$ cat src/rtl/pcie_tx_pkg.sv
// Shared encodings for the PCIe TX lane framer: link generation codes,
// 128b/130b sync headers, block geometry and the block/gap FSM states.
package pcie_tx_pkg;

  typedef enum logic [2:0] {
    GEN1 = 3'd1,
    GEN2 = 3'd2,
    GEN3 = 3'd3
  } pcie_gen_e;

  localparam logic [1:0] SYNC_DATA   = 2'b10;
  localparam logic [1:0] SYNC_OS     = 2'b01;
  localparam int         BLOCK_BYTES = 16;

  typedef enum logic [1:0] {
    ST_IDLE  = 2'd0,
    ST_BLOCK = 2'd1,
    ST_GAP   = 2'd2
  } framer_state_e;

  // Any generation code of 3 or above uses 128b/130b block framing.
  function automatic logic isBlockGen(input logic [2:0] gen);
    return gen >= 3'(GEN3);
  endfunction

  // A zero or out-of-range negotiated width falls back to the full lane count.
  function automatic logic [4:0] sanitizeLanes(input logic [4:0] req, input int lanes);
    if (req == 5'd0 || int'(req) > lanes) return 5'(lanes);
    return req;
  endfunction

endpackage

$ cat src/rtl/pcie_tx_lane_framer_if.sv
// Bus bundle between the TX data mux (master) and the lane framer (slave),
// including the PIPE-side per-lane outputs.
// Optional feature macro: TX_FRAMER_LANE_REVERSAL_EN adds lane_reverse.
interface pcie_tx_lane_framer_if #(
  parameter int LANES      = 16,
  parameter int PIPE_BYTES = 4
);
  logic [2:0]                  gen;
  logic [4:0]                  active_lanes;
  logic                        in_valid;
  logic                        in_ready;
  logic [LANES*PIPE_BYTES*8-1:0] in_data;
  logic [LANES*PIPE_BYTES-1:0] in_k;
  logic                        in_os;
`ifdef TX_FRAMER_LANE_REVERSAL_EN
  logic                        lane_reverse;
`endif
  logic [LANES*PIPE_BYTES*8-1:0] TxData;
  logic [LANES*PIPE_BYTES-1:0] TxDataK;
  logic [LANES-1:0]            TxDataValid;
  logic [LANES-1:0]            TxStartBlock;
  logic [2*LANES-1:0]          TxSyncHeader;
  logic                        err_underrun;

`ifdef TX_FRAMER_LANE_REVERSAL_EN
  modport master (
    output gen, active_lanes, in_valid, in_data, in_k, in_os, lane_reverse,
    input  in_ready, TxData, TxDataK, TxDataValid, TxStartBlock, TxSyncHeader, err_underrun
  );
  modport slave (
    input  gen, active_lanes, in_valid, in_data, in_k, in_os, lane_reverse,
    output in_ready, TxData, TxDataK, TxDataValid, TxStartBlock, TxSyncHeader, err_underrun
  );
`else
  modport master (
    output gen, active_lanes, in_valid, in_data, in_k, in_os,
    input  in_ready, TxData, TxDataK, TxDataValid, TxStartBlock, TxSyncHeader, err_underrun
  );
  modport slave (
    input  gen, active_lanes, in_valid, in_data, in_k, in_os,
    output in_ready, TxData, TxDataK, TxDataValid, TxStartBlock, TxSyncHeader, err_underrun
  );
`endif

endinterface

$ cat src/rtl/tx_block_gap_ctrl.sv
// Block/gap controller: tracks 128b/130b word and block counts, inserts the
// one-cycle TxDataValid gap every GAP_BLOCKS completed blocks and flags
// mid-block underruns. Generation is latched at block start only.
module tx_block_gap_ctrl
  import pcie_tx_pkg::*;
#(
  parameter int PIPE_BYTES = 4,
  parameter int GAP_BLOCKS = 4 * PIPE_BYTES
) (
  input  logic       pclk,
  input  logic       reset_n,
  input  logic       in_valid_i,
  input  logic [2:0] gen_i,
  output logic       in_ready_o,
  output logic       xfer_o,
  output logic       idle_o,
  output logic       blockMode_o,
  output logic       start_o,
  output logic       gap_o,
  output logic       underrun_o
);

  localparam int WORDS = BLOCK_BYTES / PIPE_BYTES;
  localparam int WCW   = $clog2(WORDS + 1);
  localparam int BCW   = $clog2(GAP_BLOCKS + 1);

  framer_state_e  state_q, state_d;
  logic [WCW-1:0] wordCnt_q, wordCnt_d;
  logic [BCW-1:0] blockCnt_q, blockCnt_d;
  logic           blockMode_q, blockMode_d;
  logic           readyEn_q;
  logic           effBlockMode;
  logic           inReady;
  logic           xfer;

  assign effBlockMode = (state_q == ST_IDLE) ? isBlockGen(gen_i) : blockMode_q;
  assign inReady      = readyEn_q && (state_q != ST_GAP);
  assign xfer         = in_valid_i && inReady;

  // State and counter registers; in_ready is held off until the first clock after reset.
  always_ff @(posedge pclk or negedge reset_n) begin
    if (!reset_n) begin
      state_q     <= ST_IDLE;
      wordCnt_q   <= '0;
      blockCnt_q  <= '0;
      blockMode_q <= 1'b0;
      readyEn_q   <= 1'b0;
    end else begin
      state_q     <= state_d;
      wordCnt_q   <= wordCnt_d;
      blockCnt_q  <= blockCnt_d;
      blockMode_q <= blockMode_d;
      readyEn_q   <= 1'b1;
    end
  end

  // Next state: open a block from IDLE, count words, close block and maybe enter GAP.
  always_comb begin
    state_d     = state_q;
    wordCnt_d   = wordCnt_q;
    blockCnt_d  = blockCnt_q;
    blockMode_d = blockMode_q;
    case (state_q)
      ST_IDLE: begin
        blockMode_d = effBlockMode;
        if (xfer && effBlockMode) begin
          state_d   = ST_BLOCK;
          wordCnt_d = WCW'(1);
        end
      end
      ST_BLOCK: begin
        if (in_valid_i) begin
          if (wordCnt_q == WCW'(WORDS - 1)) begin
            wordCnt_d  = '0;
            blockCnt_d = blockCnt_q + BCW'(1);
            state_d    = (blockCnt_q == BCW'(GAP_BLOCKS - 1)) ? ST_GAP : ST_IDLE;
          end else begin
            wordCnt_d = wordCnt_q + WCW'(1);
          end
        end
      end
      ST_GAP: begin
        blockCnt_d = '0;
        state_d    = ST_IDLE;
      end
      default: state_d = ST_IDLE;
    endcase
  end

  // Outputs decoded from the current state and the live handshake.
  always_comb begin
    in_ready_o  = inReady;
    xfer_o      = xfer;
    idle_o      = (state_q == ST_IDLE);
    blockMode_o = effBlockMode;
    start_o     = xfer && effBlockMode && (state_q == ST_IDLE);
    gap_o       = (state_q == ST_GAP);
    underrun_o  = (state_q == ST_BLOCK) && !in_valid_i;
  end

endmodule

$ cat src/rtl/pcie_tx_lane_framer.sv
// Per-lane TX framing stage: splits one wide word into LANES PIPE words with
// one pclk of latency, drives TxStartBlock/TxSyncHeader at Gen3+ and masks
// lanes beyond the negotiated width.
// Optional feature macro: TX_FRAMER_LANE_REVERSAL_EN (logical lane i drives
// physical lane active_lanes-1-i when lane_reverse is set).
module pcie_tx_lane_framer
  import pcie_tx_pkg::*;
#(
  parameter int LANES      = 16,
  parameter int PIPE_BYTES = 4,
  parameter int GAP_BLOCKS = 4 * PIPE_BYTES
) (
  input  logic                   pclk,
  input  logic                   reset_n,
  pcie_tx_lane_framer_if.slave   bus
);

  localparam int W = PIPE_BYTES * 8;

  logic inReady, xfer, idle, blockMode, start, gap, underrun;

  tx_block_gap_ctrl #(
    .PIPE_BYTES (PIPE_BYTES),
    .GAP_BLOCKS (GAP_BLOCKS)
  ) u_ctrl (
    .pclk        (pclk),
    .reset_n     (reset_n),
    .in_valid_i  (bus.in_valid),
    .gen_i       (bus.gen),
    .in_ready_o  (inReady),
    .xfer_o      (xfer),
    .idle_o      (idle),
    .blockMode_o (blockMode),
    .start_o     (start),
    .gap_o       (gap),
    .underrun_o  (underrun)
  );

  assign bus.in_ready = inReady;

  logic [4:0] reqLanes, effLanes, cfgLanes_q;
  logic       errUnderrun_q;

  assign reqLanes = sanitizeLanes(bus.active_lanes, LANES);
  assign effLanes = idle ? reqLanes : cfgLanes_q;

`ifdef TX_FRAMER_LANE_REVERSAL_EN
  logic cfgReverse_q, effReverse;
  assign effReverse = idle ? bus.lane_reverse : cfgReverse_q;

  // Lane reversal setting is frozen for the duration of a block.
  always_ff @(posedge pclk or negedge reset_n) begin
    if (!reset_n)  cfgReverse_q <= 1'b0;
    else if (idle) cfgReverse_q <= bus.lane_reverse;
  end
`endif

  // Link width is frozen for the duration of a block; underrun pulse is registered.
  always_ff @(posedge pclk or negedge reset_n) begin
    if (!reset_n) begin
      cfgLanes_q    <= 5'(LANES);
      errUnderrun_q <= 1'b0;
    end else begin
      if (idle) cfgLanes_q <= reqLanes;
      errUnderrun_q <= underrun;
    end
  end

  assign bus.err_underrun = errUnderrun_q;

  logic [LANES-1:0][W-1:0]          txData;
  logic [LANES-1:0][PIPE_BYTES-1:0] txK;
  logic [LANES-1:0]                 txValid;
  logic [LANES-1:0]                 txStart;
  logic [LANES-1:0][1:0]            txHdr;

  assign bus.TxData       = txData;
  assign bus.TxDataK      = txK;
  assign bus.TxDataValid  = txValid;
  assign bus.TxStartBlock = txStart;
  assign bus.TxSyncHeader = txHdr;

  for (genvar p = 0; p < LANES; p++) begin : g_lane
    logic                  laneActive;
    int                    srcLane;
    logic [W-1:0]          data_q, data_d;
    logic [PIPE_BYTES-1:0] k_q, k_d;
    logic                  valid_q, valid_d;
    logic                  start_q, start_d;
    logic [1:0]            hdr_q, hdr_d;

    assign laneActive = (p < int'(effLanes));
`ifdef TX_FRAMER_LANE_REVERSAL_EN
    assign srcLane = effReverse ? (int'(effLanes) - 1 - p) : p;
`else
    assign srcLane = p;
`endif

    // Lane next values: inactive lanes idle at zero, data/K/header load only on their events.
    always_comb begin
      data_d  = data_q;
      k_d     = k_q;
      hdr_d   = hdr_q;
      valid_d = laneActive && xfer && !gap;
      start_d = laneActive && start;
      if (!laneActive) begin
        data_d = '0;
        k_d    = '0;
        hdr_d  = '0;
      end else begin
        if (xfer) begin
          data_d = bus.in_data[srcLane*W +: W];
          k_d    = blockMode ? '0 : bus.in_k[srcLane*PIPE_BYTES +: PIPE_BYTES];
        end
        if (start)                 hdr_d = bus.in_os ? SYNC_OS : SYNC_DATA;
        else if (idle && !blockMode) hdr_d = '0;
      end
    end

    // Lane output registers.
    always_ff @(posedge pclk or negedge reset_n) begin
      if (!reset_n) begin
        data_q  <= '0;
        k_q     <= '0;
        valid_q <= 1'b0;
        start_q <= 1'b0;
        hdr_q   <= '0;
      end else begin
        data_q  <= data_d;
        k_q     <= k_d;
        valid_q <= valid_d;
        start_q <= start_d;
        hdr_q   <= hdr_d;
      end
    end

    assign txData[p]  = data_q;
    assign txK[p]     = k_q;
    assign txValid[p] = valid_q;
    assign txStart[p] = start_q;
    assign txHdr[p]   = hdr_q;
  end

endmodule
$ cat src/flat_wrapper.sv
// flat-port wrapper written by rule: the top's interface ports become plain ports
module pcie_tx_lane_framer_flat import pcie_tx_pkg::*;
#(
  parameter int LANES      = 16,
  parameter int PIPE_BYTES = 4,
  parameter int GAP_BLOCKS = 4 * PIPE_BYTES
)
  (pclk, reset_n, bus_gen, bus_active_lanes, bus_in_valid, bus_in_data, bus_in_k, bus_in_os, bus_in_ready, bus_TxData, bus_TxDataK, bus_TxDataValid, bus_TxStartBlock, bus_TxSyncHeader, bus_err_underrun);
  pcie_tx_lane_framer_if #(.LANES(LANES), .PIPE_BYTES(PIPE_BYTES)) bus_i ();
  input  logic pclk;
  input  logic reset_n;
  input wire logic [$bits(bus_i.gen)-1:0] bus_gen;
  input wire logic [$bits(bus_i.active_lanes)-1:0] bus_active_lanes;
  input wire logic [$bits(bus_i.in_valid)-1:0] bus_in_valid;
  input wire logic [$bits(bus_i.in_data)-1:0] bus_in_data;
  input wire logic [$bits(bus_i.in_k)-1:0] bus_in_k;
  input wire logic [$bits(bus_i.in_os)-1:0] bus_in_os;
  output wire logic [$bits(bus_i.in_ready)-1:0] bus_in_ready;
  output wire logic [$bits(bus_i.TxData)-1:0] bus_TxData;
  output wire logic [$bits(bus_i.TxDataK)-1:0] bus_TxDataK;
  output wire logic [$bits(bus_i.TxDataValid)-1:0] bus_TxDataValid;
  output wire logic [$bits(bus_i.TxStartBlock)-1:0] bus_TxStartBlock;
  output wire logic [$bits(bus_i.TxSyncHeader)-1:0] bus_TxSyncHeader;
  output wire logic [$bits(bus_i.err_underrun)-1:0] bus_err_underrun;
  assign bus_i.gen = bus_gen;
  assign bus_i.active_lanes = bus_active_lanes;
  assign bus_i.in_valid = bus_in_valid;
  assign bus_i.in_data = bus_in_data;
  assign bus_i.in_k = bus_in_k;
  assign bus_i.in_os = bus_in_os;
  assign bus_in_ready = bus_i.in_ready;
  assign bus_TxData = bus_i.TxData;
  assign bus_TxDataK = bus_i.TxDataK;
  assign bus_TxDataValid = bus_i.TxDataValid;
  assign bus_TxStartBlock = bus_i.TxStartBlock;
  assign bus_TxSyncHeader = bus_i.TxSyncHeader;
  assign bus_err_underrun = bus_i.err_underrun;
  pcie_tx_lane_framer #(.LANES(LANES), .PIPE_BYTES(PIPE_BYTES), .GAP_BLOCKS(GAP_BLOCKS)) u_core (.pclk(pclk), .reset_n(reset_n), .bus(bus_i));
endmodule
$ cat config.mk
export PLATFORM = asap7
export DESIGN_NAME = pcie_tx_lane_framer_flat
export DESIGN_NICKNAME = d
export VERILOG_FILES = /design/src/rtl/pcie_tx_pkg.sv /design/src/rtl/pcie_tx_lane_framer_if.sv /design/src/rtl/tx_block_gap_ctrl.sv /design/src/rtl/pcie_tx_lane_framer.sv /design/src/flat_wrapper.sv
export SDC_FILE = /design/constraint.sdc
export NUM_CORES = 1
export LEC_CHECK = 0
export ABC_AREA = 1
export BUFFER_PORTS_ARGS = -buffer_cell BUFx2_ASAP7_75t_R
export CAP_MARGIN = 20
export CELL_PAD_IN_SITES_DETAIL_PLACEMENT = 0
export CELL_PAD_IN_SITES_GLOBAL_PLACEMENT = 1
export CORE_AREA = 1 1 41.5 41.7
export CORNER = BC
export CTS_CLUSTER_DIAMETER = 50
export DETAILED_ROUTE_END_ITERATION = 10
export DIE_AREA = 0 0 42.5 42.7
export PLACE_DENSITY_LB_ADDON = 0.1
export SLEW_MARGIN = 30
export SYNTH_ARGS = -nofsm -noshare
export SYNTH_HDL_FRONTEND = slang
export SYNTH_SLANG_ARGS = --single-unit
$ cat constraint.sdc
# times in ps, capacitances in fF
create_clock -name pclk -period 540 [get_ports pclk]
set_clock_uncertainty 10 [all_clocks]
set_input_delay 108 -clock pclk [delete_from_list [all_inputs] [get_ports pclk]]
set_output_delay 108 -clock pclk [all_outputs]
set_load 0.5 [all_outputs]
Word level (Yosys, flattened, before mapping)

Index checks and enable logic that the tools add are counted.

Register bits: 658
Input port bits: 588
Output and inout bits: 642
Word-level logic and storage cells: 328

Add/sub/neg operators: 2
$lt $le $gt $ge: 18
Equality and inequality tests: 40
Muxes and demuxes: 116
Reductions and logical operators: 65

Operators with widths:

| kind                                                                    | count |
|---|---|
| 32-bit two-way mux                                                      | 32 |
| 4-bit two-way mux                                                       | 48 |
| 1-bit logical AND                                                       | 54 |
| 3-bit by 2-bit inequality test with 1-bit output, second input constant | 16 |
| 2-bit two-way mux                                                       | 23 |
| 4-bit by 5-bit < comparator with 1-bit output, first input constant     | 8 |
| 2-bit inequality test, second input constant                            | 20 |
| 5-bit two-way mux                                                       | 5 |
| 3-bit by 5-bit < comparator with 1-bit output, first input constant     | 4 |
| 1-bit by 5-bit < comparator with 1-bit output, first input constant     | 2 |
| 2-bit by 5-bit < comparator with 1-bit output, first input constant     | 2 |
| 5-bit case mux with 2 select lines                                      | 1 |
| 3-bit two-way mux                                                       | 3 |
| 3-bit AND reduction                                                     | 3 |
| 3-bit case mux with 2 select lines                                      | 1 |
| 5-bit by 1-bit adder with 5-bit output, second input constant           | 1 |
| 5-bit by 4-bit equality test with 1-bit output, second input constant   | 1 |
| 5-bit greater-than comparator, second input constant                    | 1 |
| 5-bit zero test                                                         | 1 |
| 2-bit case mux with 2 select lines                                      | 1 |
| 2-bit nonzero test                                                      | 2 |
| 3-bit by 1-bit adder with 3-bit output, second input constant           | 1 |
| 3-bit by 2-bit equality test with 1-bit output, second input constant   | 1 |
| 3-bit by 2-bit >= comparator with 1-bit output, second input constant   | 1 |
| other kinds (6)                                                         | 9 |

Logic depth before layout (Yosys ltp)

Gate-level depths: netlist of run 1.

Word-level depth: 8
Depth in mapped cells: 12

Cells and area by module

Synthesis of run 1 repeated with hierarchy kept, for this count alone.

Cells, all modules: 3,394
Area total of the unflattened synthesis: 474.535 um^2

Modules (own cells, without submodules):

| module              | times used | cells an instance | area each (um^2) |
|---|---|---|---|
| pcie_tx_lane_framer | 1          | 3,324             | 464.096 |
| tx_block_gap_ctrl   | 1          | 70                | 10.439 |

Worst setup path before layout of run 1

No wires, ideal clock.

Kind: input -> register
Start point: input bus_active_lanes[1]
End point: register u_core.g_lane[8].data_q[10]
Arrival: 282.6 ps
Data required time: 515.0 ps
Slack: 232.4 ps
Stages on the path: 11
Path buffers: 2
Path through: INVx1 -> NOR2x1 -> AOI21x1 -> NAND2x1 -> NOR2x1 -> NAND2x1 -> AND2x2 -> BUFx4f -> BUFx3 -> NAND2x1 -> NAND2x1

Cells in the longest elaborated chain, start to end: 7
Elaborated cells between the ends (all ways): 9
Classes of those cells: 2 x order compare; 1 x eq/ne; 4 x mux; 2 x reduce/logical

RTL lines:

| element                                                                             | RTL line                   | source |
|---|---|---|
| from (decl)                                                                         | flat_wrapper.sv:13         | `input wire logic [$bits(bus_i.active_lanes)-1:0] bus_active_lanes;` |
| 5-bit greater-than comparator / 5-bit zero test (equally long branches)             | pcie_tx_pkg.sv:28          | `if (req == 5'd0 \|\| int'(req) > lanes) return 5'(lanes);` |
| 1-bit logical OR                                                                    | pcie_tx_pkg.sv:28          |  |
| 1-bit two-way mux                                                                   | pcie_tx_pkg.sv:28          |  |
| 5-bit two-way mux *                                                                 | pcie_tx_pkg.sv:29          | `return req;` |
| 5-bit two-way mux *                                                                 | -                          |  |
| 4-bit by 5-bit < comparator with 1-bit output *                                     | pcie_tx_lane_framer.sv:92  | `assign laneActive = (p < int'(effLanes));` |
| 2-bit inequality test (no source line) / 32-bit two-way mux (equally long branches) | -                          |  |
| to (signal assigned)                                                                | pcie_tx_lane_framer.sv:129 | `data_q <= data_d;` |
| to (decl)                                                                           | pcie_tx_lane_framer.sv:86  | `logic [W-1:0] data_q, data_d;` |

Every way passes the cells marked *; elsewhere a longest branch is shown, timed or not.
A chain may end at the register's enable or synchronous reset.

Worst setup path after layout of run 1

Start point: register u_core.u_ctrl.state_q[1]
End point: register u_core.g_lane[14].data_q[26]

Cells in the longest elaborated chain, start to end: 4
Elaborated cells between the ends (all ways): 8
Classes of those cells: 1 x order compare; 2 x eq/ne; 2 x mux; 3 x reduce/logical

RTL lines:

| element                                                                                   | RTL line                                           | source |
|---|---|---|
| from (decl)                                                                               | tx_block_gap_ctrl.sv:27                            | `framer_state_e state_q, state_d;` |
| from (signal assigned)                                                                    | tx_block_gap_ctrl.sv:49                            | `state_q <= state_d;` |
| 2-bit zero test / 2-bit inequality test (equally long branches)                           | tx_block_gap_ctrl.sv:94, tx_block_gap_ctrl.sv:37   |  |
| 5-bit two-way mux / 1-bit logical AND (equally long branches)                             | -                                                  |  |
| 4-bit by 5-bit < comparator with 1-bit output / 1-bit logical AND (equally long branches) | pcie_tx_lane_framer.sv:92, tx_block_gap_ctrl.sv:38 |  |
| 2-bit inequality test (no source line) / 32-bit two-way mux (equally long branches)       | -                                                  |  |
| to (signal assigned)                                                                      | pcie_tx_lane_framer.sv:129                         |  |
| to (decl)                                                                                 | pcie_tx_lane_framer.sv:86                          |  |

Several ways; a longest one is shown, not always the timed one.

==> flow_metrics.env, run 1 <==
export IMPL_outcome="complete, no violations"
export IMPL_cellPowerDensity_nw_per_um2=12900
export IMPL_dr_pass1_iterations=4
export IMPL_cp_start_kind="flop"
export IMPL_area_growth_syn_to_layout_pct=31.8
export IMPL_setup_viol=0
export IMPL_timing_slew_headroom_pct=37.8
export IMPL_period_share_pct=74.4
export IMPL_max_fclk_mhz=2490
export IMPL_final_cells=5131
export IMPL_ff2ff_setup_slack_ps=138
export IMPL_std_cell_rows=150
export IMPL_cts_root_buf="BUFx8"
export IMPL_final_net_count=5311
export IMPL_place_inst=5055
export IMPL_crit_path_max_incr_delay_ps=71
export IMPL_postSynth_topFlopCell="DFFASRHQNx1"
export IMPL_cts_max_level=2
export IMPL_avgViaCountPerCell=6.36
export IMPL_tritoncts_num_buffers=41
export IMPL_post_cts_setup_buffers=0
export IMPL_cts_path_max_buffers=3
export IMPL_cts_clk_slew_worst_paths_ps=14
export IMPL_syn_area_per_cell_um2=0.150
export IMPL_mappedNetlistArea_um2=437
export IMPL_worst_path_dominant_cell_family="simple AND/OR/NAND/NOR gates"
export IMPL_final_hold_violation_count=0
export IMPL_timing_hold_worst_class="primary input to asynchronous set/reset pin"
export IMPL_io_pins=1230
export IMPL_cp_data_required_time_ps=589
export IMPL_synthesis_instances=2911
export IMPL_first_global_vias=29900
export IMPL_drive_above_1_share_pct=30.7
export IMPL_crit_slowest_cell="DFFASRHQNx1"
export IMPL_timing_setup_critical_path_class="flop to flop"
export IMPL_synth_seq_area_share_pct=57.0
export IMPL_cts_repair_resizes=0
export IMPL_core_area_um2=1640
export IMPL_post_route_drc_count=0
export IMPL_total_power_uw=7410
export IMPL_synth_seq_cells=658
export IMPL_final_cell_mix="1237 x BUFx2, 803 x INVx1, 659 x TIEHIx1"
export IMPL_asyncSetResetFlopFracSynth_pct=100
export IMPL_diodes=0
export IMPL_grt_pass1_wl_um=22200
export IMPL_max_capacitance_violation_count=0
export IMPL_grt_setup_unrepaired="no"
export IMPL_hold_buffers=0
export IMPL_grt_remaining_overflow=0
export IMPL_die_w_um=42.5
export IMPL_place_gp_congestion=0.586
export IMPL_regToRegEndpoint="u_core.g_lane[14].data_q[26]"
export IMPL_yosysWarnings=1
export IMPL_synthDistinctLibCells=30
export IMPL_tightestPinTransition_ps=199
export IMPL_count_of_buffer_and_inverter_cells_on_the_critical_path=3
export IMPL_max_vdd_ir_drop_uv=3290
export IMPL_crit_arrival_ps=451
export IMPL_critical_path_cell_chain="NAND2x2, NOR2x1, AOI21x1, BUFx3, INVx2, NAND2x1, NAND2x2, BUFx3, OAI22x1"
export IMPL_wl_per_cell_um=3.20
export IMPL_final_cell_area_um2=576
export IMPL_post_route_min_period_ps=402
export IMPL_initialDrtViolationCount=548
export IMPL_detail_route_antenna_nets=0
export IMPL_initial_util_pct=26.7
export IMPL_total_die_area_um2=1810
export IMPL_worst_r2r_path_depth=9
export IMPL_reg2reg_from="u_core.u_ctrl.state_q[1]"
export IMPL_clk_sink_count=658
export IMPL_fp_dieH_um=42.7
export IMPL_placement_cell_area_um2=558
export IMPL_vias=32600
export IMPL_clk_insertion_delay_late_ps=78
export IMPL_place_detailed_hpwl_um=12900
export IMPL_port_buffer_count=1229
export IMPL_worstSetupEndpointType="flop"
export IMPL_tritoncts_clock_tree="built"
export IMPL_aggregate_negative_setup_slack_ps=0
export IMPL_routed_wl_um=16400
export IMPL_gr_usage_all_layers_pct=10.5
export IMPL_drv_slew=0
export IMPL_pin_count_of_the_biggest_net_entering_global_routing=78
export IMPL_power_leakage_uw=0.251
export IMPL_final_common_cell="BUFx2"
export IMPL_critical_path_fanout_max=33
[layout make-up]
class	count	area, um^2
inverter	811	35.6
clock buffer	69	17.0
tie	659	28.8
sequential	658	249
clock inverter	6	0.875
multi-input combinational	1274	138
tap	376	11.0
fill	8546	1060
timing repair buffer	1278	95.2
[state kept, by name, summed over array words and instances (netlist names)]
signal,count
u_core.bus.err_underrun,1
u_core.cfgLanes_q,5
u_core.g_lane.data_q,512
u_core.g_lane.hdr_q,32
u_core.g_lane.k_q,64
u_core.g_lane.start_q,16
u_core.g_lane.valid_q,16
u_core.u_ctrl.blockCnt_q,5
u_core.u_ctrl.blockMode_q,1
u_core.u_ctrl.readyEn_q,1
u_core.u_ctrl.state_q,2
u_core.u_ctrl.wordCnt_q,3
[layer usage]
layer,GRT usage [%],part of all wire (%),routed length (um),vias to the layer above
M1,-,-,-,11600
M2,21.4,35,5740,18000
M3,17.6,39,6480,2122
M4,7.48,15,2400,842
M5,6.31,11,1800,18
M6,0,0.012,2,0
M7,0,0,0,-
[cell families after synthesis]
group,count (synthesis),synth area share [%]
other,1,0.0100
buffers and inverters,978,11.3
DFF,658,57.0
and+or+nand+nor,806,17.7
AOI/OAI and AO/OA,468,14.0
[power by group]
group / switching [uW] / leakage [uW] / internal, uW
sequential: 297 / 0.0697 / 2350
clock: 713 / 0.0171 / 882
combinational: 1920 / 0.164 / 1250
total: 2930 / 0.251 / 4480
[worst max-delay path by stage]
stage / from / endpoint / slack [ps] / cells after the start
3_5_place_dp: bus_active_lanes[4] / u_core.g_lane[1].data_q[18] / 132 / 9
2_1_floorplan: bus_active_lanes[1] / u_core.g_lane[8].data_q[10] / 232 / 11
5_1_grt: u_core.u_ctrl.state_q[1] / u_core.g_lane[14].data_q[16] / 118 / 9
3_3_place_gp: bus_active_lanes[4] / u_core.g_lane[1].data_q[25] / 136 / 9
6_report: u_core.u_ctrl.state_q[1] / u_core.g_lane[14].data_q[26] / 138 / 9
4_1_cts: u_core.u_ctrl.state_q[1] / u_core.g_lane[1].data_q[18] / 141 / 9
[cell usage after synthesis, types with 2 or more instances]
library cell	n	area [um^2]
NOR2x2	4	0.583
AO21x1	13	1.14
OA21x2	13	1.33
BUFx2	113	8.24
NAND3x1	79	12.7
INVx1	805	35.2
NAND2x1	600	52.5
AO32x1	4	0.467
AND2x2	66	5.77
DFFASRHQNx1	658	249
NOR2x1	38	3.32
AO22x1	177	23.2
NAND2x2	9	1.31
AOI21x1	25	2.92
BUFx4f	11	1.28
OAI22x1	152	22.2
INVx3	2	0.146
BUFx6f	10	1.46
AND3x1	5	0.437
OAI21x1	83	9.68
INVx2	4	0.233
BUFx3	32	2.80
[through the flow]
step	hold WS (ps)	util [%]	setup WS, ps
2_1_floorplan	26.4	-	232
3_3_place_gp	27.7	34.1	136
3_5_place_dp	27.6	34.1	132
4_1_cts	9.80	35.2	141
5_1_grt	6.62	35.2	118
6_report	14.4	35.2	138
(Power assumes the default switching activity.)
==> run 2: changes to the inputs <==
Settings changed: CORE_AREA 1 1 41.5 41.7 to 1 1 41.6 41.8, DIE_AREA 0 0 42.5 42.7 to 0 0 42.6 42.8.
Clock period 540 ps to 360 ps, I/O delays scaled along.
==> run 2 against run 1 <==
  * Clock power is 50% higher
  * First-iteration DRC count is 1.8% lower
  * Final area is 13% higher
  * Non-clock buffer count is 967 higher
  * Sequential power is 50% higher
  * Register-to-register slack worse by 120 ps
  * Count of clock-buffer cells in the layout is 8 lower
  * Routed wire length is 2.2% higher
  * Combinational power is 60% higher
  * Total power is 54% higher
  * Fmax is 18% higher
  * Critical path depth is 2 higher
==> flow_metrics.env, run 2 (same netlist as run 1, synthesis figures left out) <==
export IMPL_final_cell_mix="2167 x BUFx2, 803 x INVx1, 659 x TIEHIx1"
export IMPL_area_growth_syn_to_layout_pct=48.3
export IMPL_reg2reg_from="u_core.u_ctrl.state_q[0]"
export IMPL_tritoncts_clock_tree="built"
export IMPL_detail_route_antenna_nets=0
export IMPL_drv_slew=0
export IMPL_final_cell_area_um2=648
export IMPL_period_share_pct=94.3
export IMPL_final_hold_violation_count=0
export IMPL_sequential_cell_area_um2=249
export IMPL_cts_path_max_buffers=3
export IMPL_cts_root_buf="BUFx8"
export IMPL_max_capacitance_violation_count=0
export IMPL_wl_per_cell_um=2.75
export IMPL_min_delay_start="bus_in_k[10]"
export IMPL_timing_slew_headroom_pct=37.9
export IMPL_place_detailed_hpwl_um=13100
export IMPL_total_die_area_um2=1820
export IMPL_gr_usage_all_layers_pct=10.7
export IMPL_cp_start_kind="flop"
export IMPL_crit_arrival_ps=395
export IMPL_core_area_um2=1640
export IMPL_multi_input_area_um2=138
export IMPL_pin_count_of_the_biggest_net_entering_global_routing=84
export IMPL_vias=37000
export IMPL_setup_slack_ps=20.6
export IMPL_avgViaCountPerCell=6.06
export IMPL_clk_sink_count=658
export IMPL_final_net_count=6278
export IMPL_fp_dieH_um=42.8
export IMPL_biggestRegsByFlops="u_core.g_lane.data_q (512), u_core.g_lane.k_q (64), u_core.g_lane.hdr_q (32)"
export IMPL_final_common_cell="BUFx2"
export IMPL_crit_slowest_cell="DFFASRHQNx1"
export IMPL_power_leakage_uw=0.296
export IMPL_place_inst=5089
export IMPL_outcome="complete, no violations"
export IMPL_aggregate_negative_setup_slack_ps=0
export IMPL_setup_viol=0
export IMPL_grt_remaining_overflow=0
export IMPL_cp_data_required_time_ps=416
export IMPL_timing_hold_worst_class="primary input to flop"
export IMPL_initialDrtViolationCount=538
export IMPL_placement_cell_area_um2=563
export IMPL_dr_pass1_iterations=4
export IMPL_timing_setup_critical_path_class="flop to flop"
export IMPL_cp_dominant_cell_by_count="NOR2x1"
export IMPL_port_buffer_count=1229
export IMPL_drive_above_1_share_pct=42.4
export IMPL_worstSetupStartpoint="u_core.u_ctrl.state_q[0]"
export IMPL_place_gp_congestion=0.584
export IMPL_clk_insertion_delay_late_ps=77
export IMPL_crit_path_max_incr_delay_ps=49
export IMPL_holdPathStages=4
export IMPL_placement_setup_worst_slack_ps=24.3
export IMPL_post_route_drc_count=0
export IMPL_worst_r2r_path_depth=11
export IMPL_cellPowerDensity_nw_per_um2=17600
export IMPL_fillerInstances=9057
export IMPL_max_ffs_per_register=512
export IMPL_post_route_min_period_ps=339
export IMPL_post_cts_setup_buffers=0
export IMPL_routed_wl_um=16800
export IMPL_regMostFlops="u_core.g_lane.data_q"
export IMPL_initial_util_pct=26.6
export IMPL_grt_setup_unrepaired="no"
export IMPL_critical_path_cell_chain="BUFx3, INVx1, NOR2x1, NOR2x1, NAND2x2, NOR2x2, INVx2, NOR2x1, INVx2, OA21x2, NOR2x1"
export IMPL_cts_clk_slew_worst_paths_ps=22
export IMPL_tightestPinTransition_ps=199
export IMPL_io_pins=1230
export IMPL_grt_pass1_wl_um=23400
export IMPL_max_fclk_mhz=2950
export IMPL_final_worst_hold_slack_ps=6.50
export IMPL_first_global_vias=34600
export IMPL_std_cell_rows=150
export IMPL_tritoncts_num_buffers=41
export IMPL_worstSetupEndpointType="flop"
export IMPL_final_cells=6099
export IMPL_die_w_um=42.6
export IMPL_critical_path_fanout_max=11
export IMPL_diodes=0
export IMPL_cts_max_level=2
export IMPL_max_vdd_ir_drop_uv=5230
[run 2: final cells by class]
cell class / instances / area share, %
flip-flops and latches: 658 / 38.5
clock inverters: 15 / 0.256
inverters: 811 / 5.49
well taps: 376 / 1.69
tie cells: 659 / 4.45
repair buffers: 2245 / 25.8
multi-input cells: 1274 / 21.3
clock buffers: 61 / 2.48
[run 2: worst max-delay path: cells and delay by family, from the launching register on]
kind,cells,cell delay [ps]
simple gates,6,132
buf+inv,4,97
compound gates,1,23
flops,1,49
[run 2: power by group]
group          internal, uW  leakage (uW)  total, uW  switching, uW
Combinational          2090         0.210       5070           2980
Clock                  1280        0.0169       2380           1100
Sequential             3530        0.0697       3970            440
[run 2: what timing repair did]
item / 4_1_cts / 5_1_grt
endpoints found under the hold margin: 593 / 11
gates resized for setup: 0 / 0
hold buffers: 923 / 11
[run 2: metrics by stage]
step,utilization (%),total power (uW)
CTS,39.4,11600
finish,39.5,11400
global placement,34.3,8940
detailed placement,34.3,8930
global route,39.5,11900
floorplan,-,7030
[run 2: worst paths after layout]
path / to / slack [ps]
worst max-delay path: u_core.g_lane[6].hdr_q[1] / 21
worst min-delay path: u_core.g_lane[2].k_q[2] / 7
worst max register to register: u_core.g_lane[6].hdr_q[1] / 21
worst min register to register: u_core.g_lane[10].data_q[12] / 28
max in group asynchronous: u_core.g_lane[12].data_q[20] / 205
min in group asynchronous: u_core.g_lane[2].data_q[25] / 13
[run 2: routing by layer]
layer	vias to the layer above	track usage (%)	routed length, um
M7	-	0	0
M6	0	0	2
M5	6	4.59	1210
M4	787	6.76	2310
M3	2189	19.9	7320
M2	20400	22.1	5930
M1	13600	-	-
==> run 3: changes to the inputs <==
Settings changed: CORE_AREA 1 1 41.6 41.8 to 1 1 41.5 41.7, DIE_AREA 0 0 42.6 42.8 to 0 0 42.5 42.7, SYNTH_HIERARCHICAL from default to 1, SYNTH_MINIMUM_KEEP_SIZE from default to 0.
==> run 3 against run 2 <==
  * Fmax barely moved
  * Critical path depth down 1
  * Synthesized area is 8.5% higher
  * First-iteration DRC count rose by 3.0%
  * Die area down 0.47%
  * Core utilization down 0.49 points
  * Flip-flop and latch count unchanged
  * Sequential share of layout area is 0.59 points higher
  * Non-clock buffer count fell by 553
  * Combinational power is 3% higher
  * Largest power group unchanged
==> flow_metrics.env, run 3 <==
export IMPL_synthesis_instances=3394
export IMPL_hold_buffers=361
export IMPL_setup_viol=0
export IMPL_grt_remaining_overflow=0
export IMPL_mappedNetlistArea_um2=475
export IMPL_dr_pass1_iterations=4
export IMPL_regMostFlops="u_core/g_lane.data_q"
export IMPL_vias=36800
export IMPL_cts_clk_slew_worst_paths_ps=18
export IMPL_m3RoutedLength_um=7240
export IMPL_initial_util_pct=29.0
export IMPL_detail_route_antenna_nets=0
export IMPL_cellPowerDensity_nw_per_um2=17900
export IMPL_final_common_cell="BUFx2"
export IMPL_critical_path_fanout_max=14
export IMPL_postSynth_topFlopCell="DFFASRHQNx1"
export IMPL_post_route_drc_count=0
export IMPL_drive_above_1_share_pct=41.8
export IMPL_gr_usage_m4_pct=7.42
export IMPL_final_cell_area_um2=639
export IMPL_reg2reg_from="u_core/u_ctrl/state_q[1]"
export IMPL_holdPathStages=3
export IMPL_period_share_pct=94.2
export IMPL_regToRegEndpoint="u_core/g_lane[6].data_q[12]"
export IMPL_asyncSetResetFlopFracSynth_pct=100
export IMPL_cts_max_level=2
export IMPL_wl_per_cell_um=2.90
export IMPL_worst_r2r_path_depth=10
export IMPL_cts_path_max_buffers=3
export IMPL_core_area_um2=1640
export IMPL_area_growth_syn_to_layout_pct=34.6
export IMPL_cts_root_buf="BUFx8"
export IMPL_placement_setup_worst_slack_ps=26.9
export IMPL_routed_wl_um=17200
export IMPL_setup_slack_ps=20.8
export IMPL_total_power_uw=11400
export IMPL_tightestPinTransition_ps=177
export IMPL_final_hold_violation_count=0
export IMPL_post_route_min_period_ps=339
export IMPL_timing_hold_worst_class="primary input to flop"
export IMPL_power_leakage_uw=0.309
export IMPL_synth_most_common_cell="INVx1"
export IMPL_synth_area_leaders="DFFASRHQNx1 53%, NOR2x1 8.3%, AND2x2 6.5%"
export IMPL_min_delay_start="bus_in_data[424]"
export IMPL_worstHoldEndpoint="u_core/g_lane[13].data_q[8]"
export IMPL_port_buffer_count=1229
export IMPL_syn_area_per_cell_um2=0.140
export IMPL_cts_repair_resizes=0
export IMPL_crit_arrival_ps=396
export IMPL_place_gp_congestion=0.589
export IMPL_max_ffs_per_register=512
export IMPL_yosysTopAreaCell="DFFASRHQNx1"
export IMPL_max_vdd_ir_drop_uv=4810
export IMPL_io_pins=1230
export IMPL_groute_layer_m2_usage_pct=23.1
export IMPL_post_cts_setup_buffers=0
export IMPL_ff2ff_setup_slack_ps=21
export IMPL_die_w_um=42.5
export IMPL_worstSetupEndpointType="flop"
export IMPL_avgViaCountPerCell=6.19
export IMPL_post_route_util_pct=39.0
export IMPL_outcome="complete, no violations"
export IMPL_clk_insertion_delay_late_ps=74
export IMPL_wl_m2_um=6320
export IMPL_synth_top_area_share_pct=52.6
export IMPL_pin_count_of_the_biggest_net_entering_global_routing=79
export IMPL_placement_cell_area_um2=596
export IMPL_clk_sink_count=658
export IMPL_grt_pass1_wl_um=23600
export IMPL_first_global_vias=34200
export IMPL_total_die_area_um2=1810
export IMPL_biggestRegsByFlops="u_core/g_lane.data_q (512), u_core/g_lane.k_q (64), u_core/g_lane.hdr_q (32)"
export IMPL_std_cell_rows=150
export IMPL_diodes=0
export IMPL_final_net_count=6138
export IMPL_synth_seq_cells=658
export IMPL_cp_data_required_time_ps=417
export IMPL_fp_dieH_um=42.7
export IMPL_list_of_most_frequent_post_synthesis_cells="670 x INVx1, 658 x DFFASRHQNx1, 450 x NOR2x1"
export IMPL_timing_slew_headroom_pct=44.8
export IMPL_drv_slew=0
export IMPL_final_cell_mix="1597 x BUFx2, 669 x INVx1, 659 x TIEHIx1"
export IMPL_route_m4_wl_um=2400
export IMPL_synthDistinctLibCells=32
export IMPL_gr_usage_all_layers_pct=11.0
export IMPL_synth_seq_area_share_pct=52.6
export IMPL_max_capacitance_violation_count=0
export IMPL_tritoncts_clock_tree="built"
export IMPL_yosysWarnings=34
export IMPL_aggregate_negative_setup_slack_ps=0
export IMPL_initialDrtViolationCount=554
export IMPL_top_usage_layer="M2"
export IMPL_cp_start_kind="flop"
export IMPL_max_fclk_mhz=2950
export IMPL_timing_setup_critical_path_class="flop to flop"
export IMPL_groute_layer_m3_usage_pct=19.9
export IMPL_grt_setup_unrepaired="no"
export IMPL_tritoncts_num_buffers=39
export IMPL_place_detailed_hpwl_um=13500
## run 3: cell type report
type / instances / area, um^2
clock buffers: 59 / 15.0
inverters: 678 / 29.8
fillers: 9045 / 999
well taps: 376 / 11.0
multi-input cells: 1822 / 176
clock inverters: 7 / 0.569
flip-flops and latches: 658 / 249
repair buffers: 1692 / 128
tie cells: 659 / 28.8
## run 3: cell families (layout without fill, tap and decap cells)
group | Yosys count | after routing | share of synthesized area, %
AOI/OAI and AO/OA | 616 | 616 | 12.9
xor gates and xnor gates | 1 | 1 | 0.0338
buffers and inverters | 912 | 2436 | 10.4
DFF | 658 | 658 | 52.6
other | 2 | 659 | 0.0184
and+or+nand+nor | 1205 | 1205 | 24.1
## run 3: how the worst max path moves through the flow
stage / startpoint / endpoint / cells past startpoint
2_1_floorplan: u_core/u_ctrl/state_q[0] / u_core/g_lane[2].valid_q / 11
3_3_place_gp: u_core/u_ctrl/state_q[1] / u_core/g_lane[6].data_q[12] / 10
3_5_place_dp: u_core/u_ctrl/state_q[1] / u_core/g_lane[6].data_q[2] / 10
4_1_cts: u_core/u_ctrl/state_q[1] / u_core/g_lane[6].data_q[12] / 10
5_1_grt: u_core/u_ctrl/state_q[1] / u_core/g_lane[6].data_q[12] / 10
6_report: u_core/u_ctrl/state_q[1] / u_core/g_lane[6].data_q[12] / 10
## run 3: stage by stage
stage                     instances  hold slack, ps
after CTS                      5949         0.00690
after global routing           5951            1.14
final                          5951            7.20
after detailed placement       5522            27.3
after floorplan                4051            25.6
after global placement         5522            27.5
## run 3: critical path, stage by stage, from the launching register on
cell and delay, ps:
DFFASRHQNx1 44, NAND2x1 23, INVx1 28, INVx2 18, AND2x2 21, INVx1 16, AOI21x1 34, OAI21x1 48
BUFx3 45, NAND3x1 18, NAND2x1 9
## run 3: report_power, final
part           total, uW  switching, uW  leakage [uW]  internal (uW)
clock network       2200           1030        0.0151           1160
logic               5220           2720         0.224           2500
registers           4030            550        0.0699           3480
total              11400           4300         0.309           7140
## run 3: routing by layer
metal / vias to the layer above / share of wire [%]
M5: 14 / 7.3
M2: 20100 / 37
M1: 13800 / -
M7: - / 0
M3: 2189 / 42
M4: 758 / 14
M6: 0 / 0.023
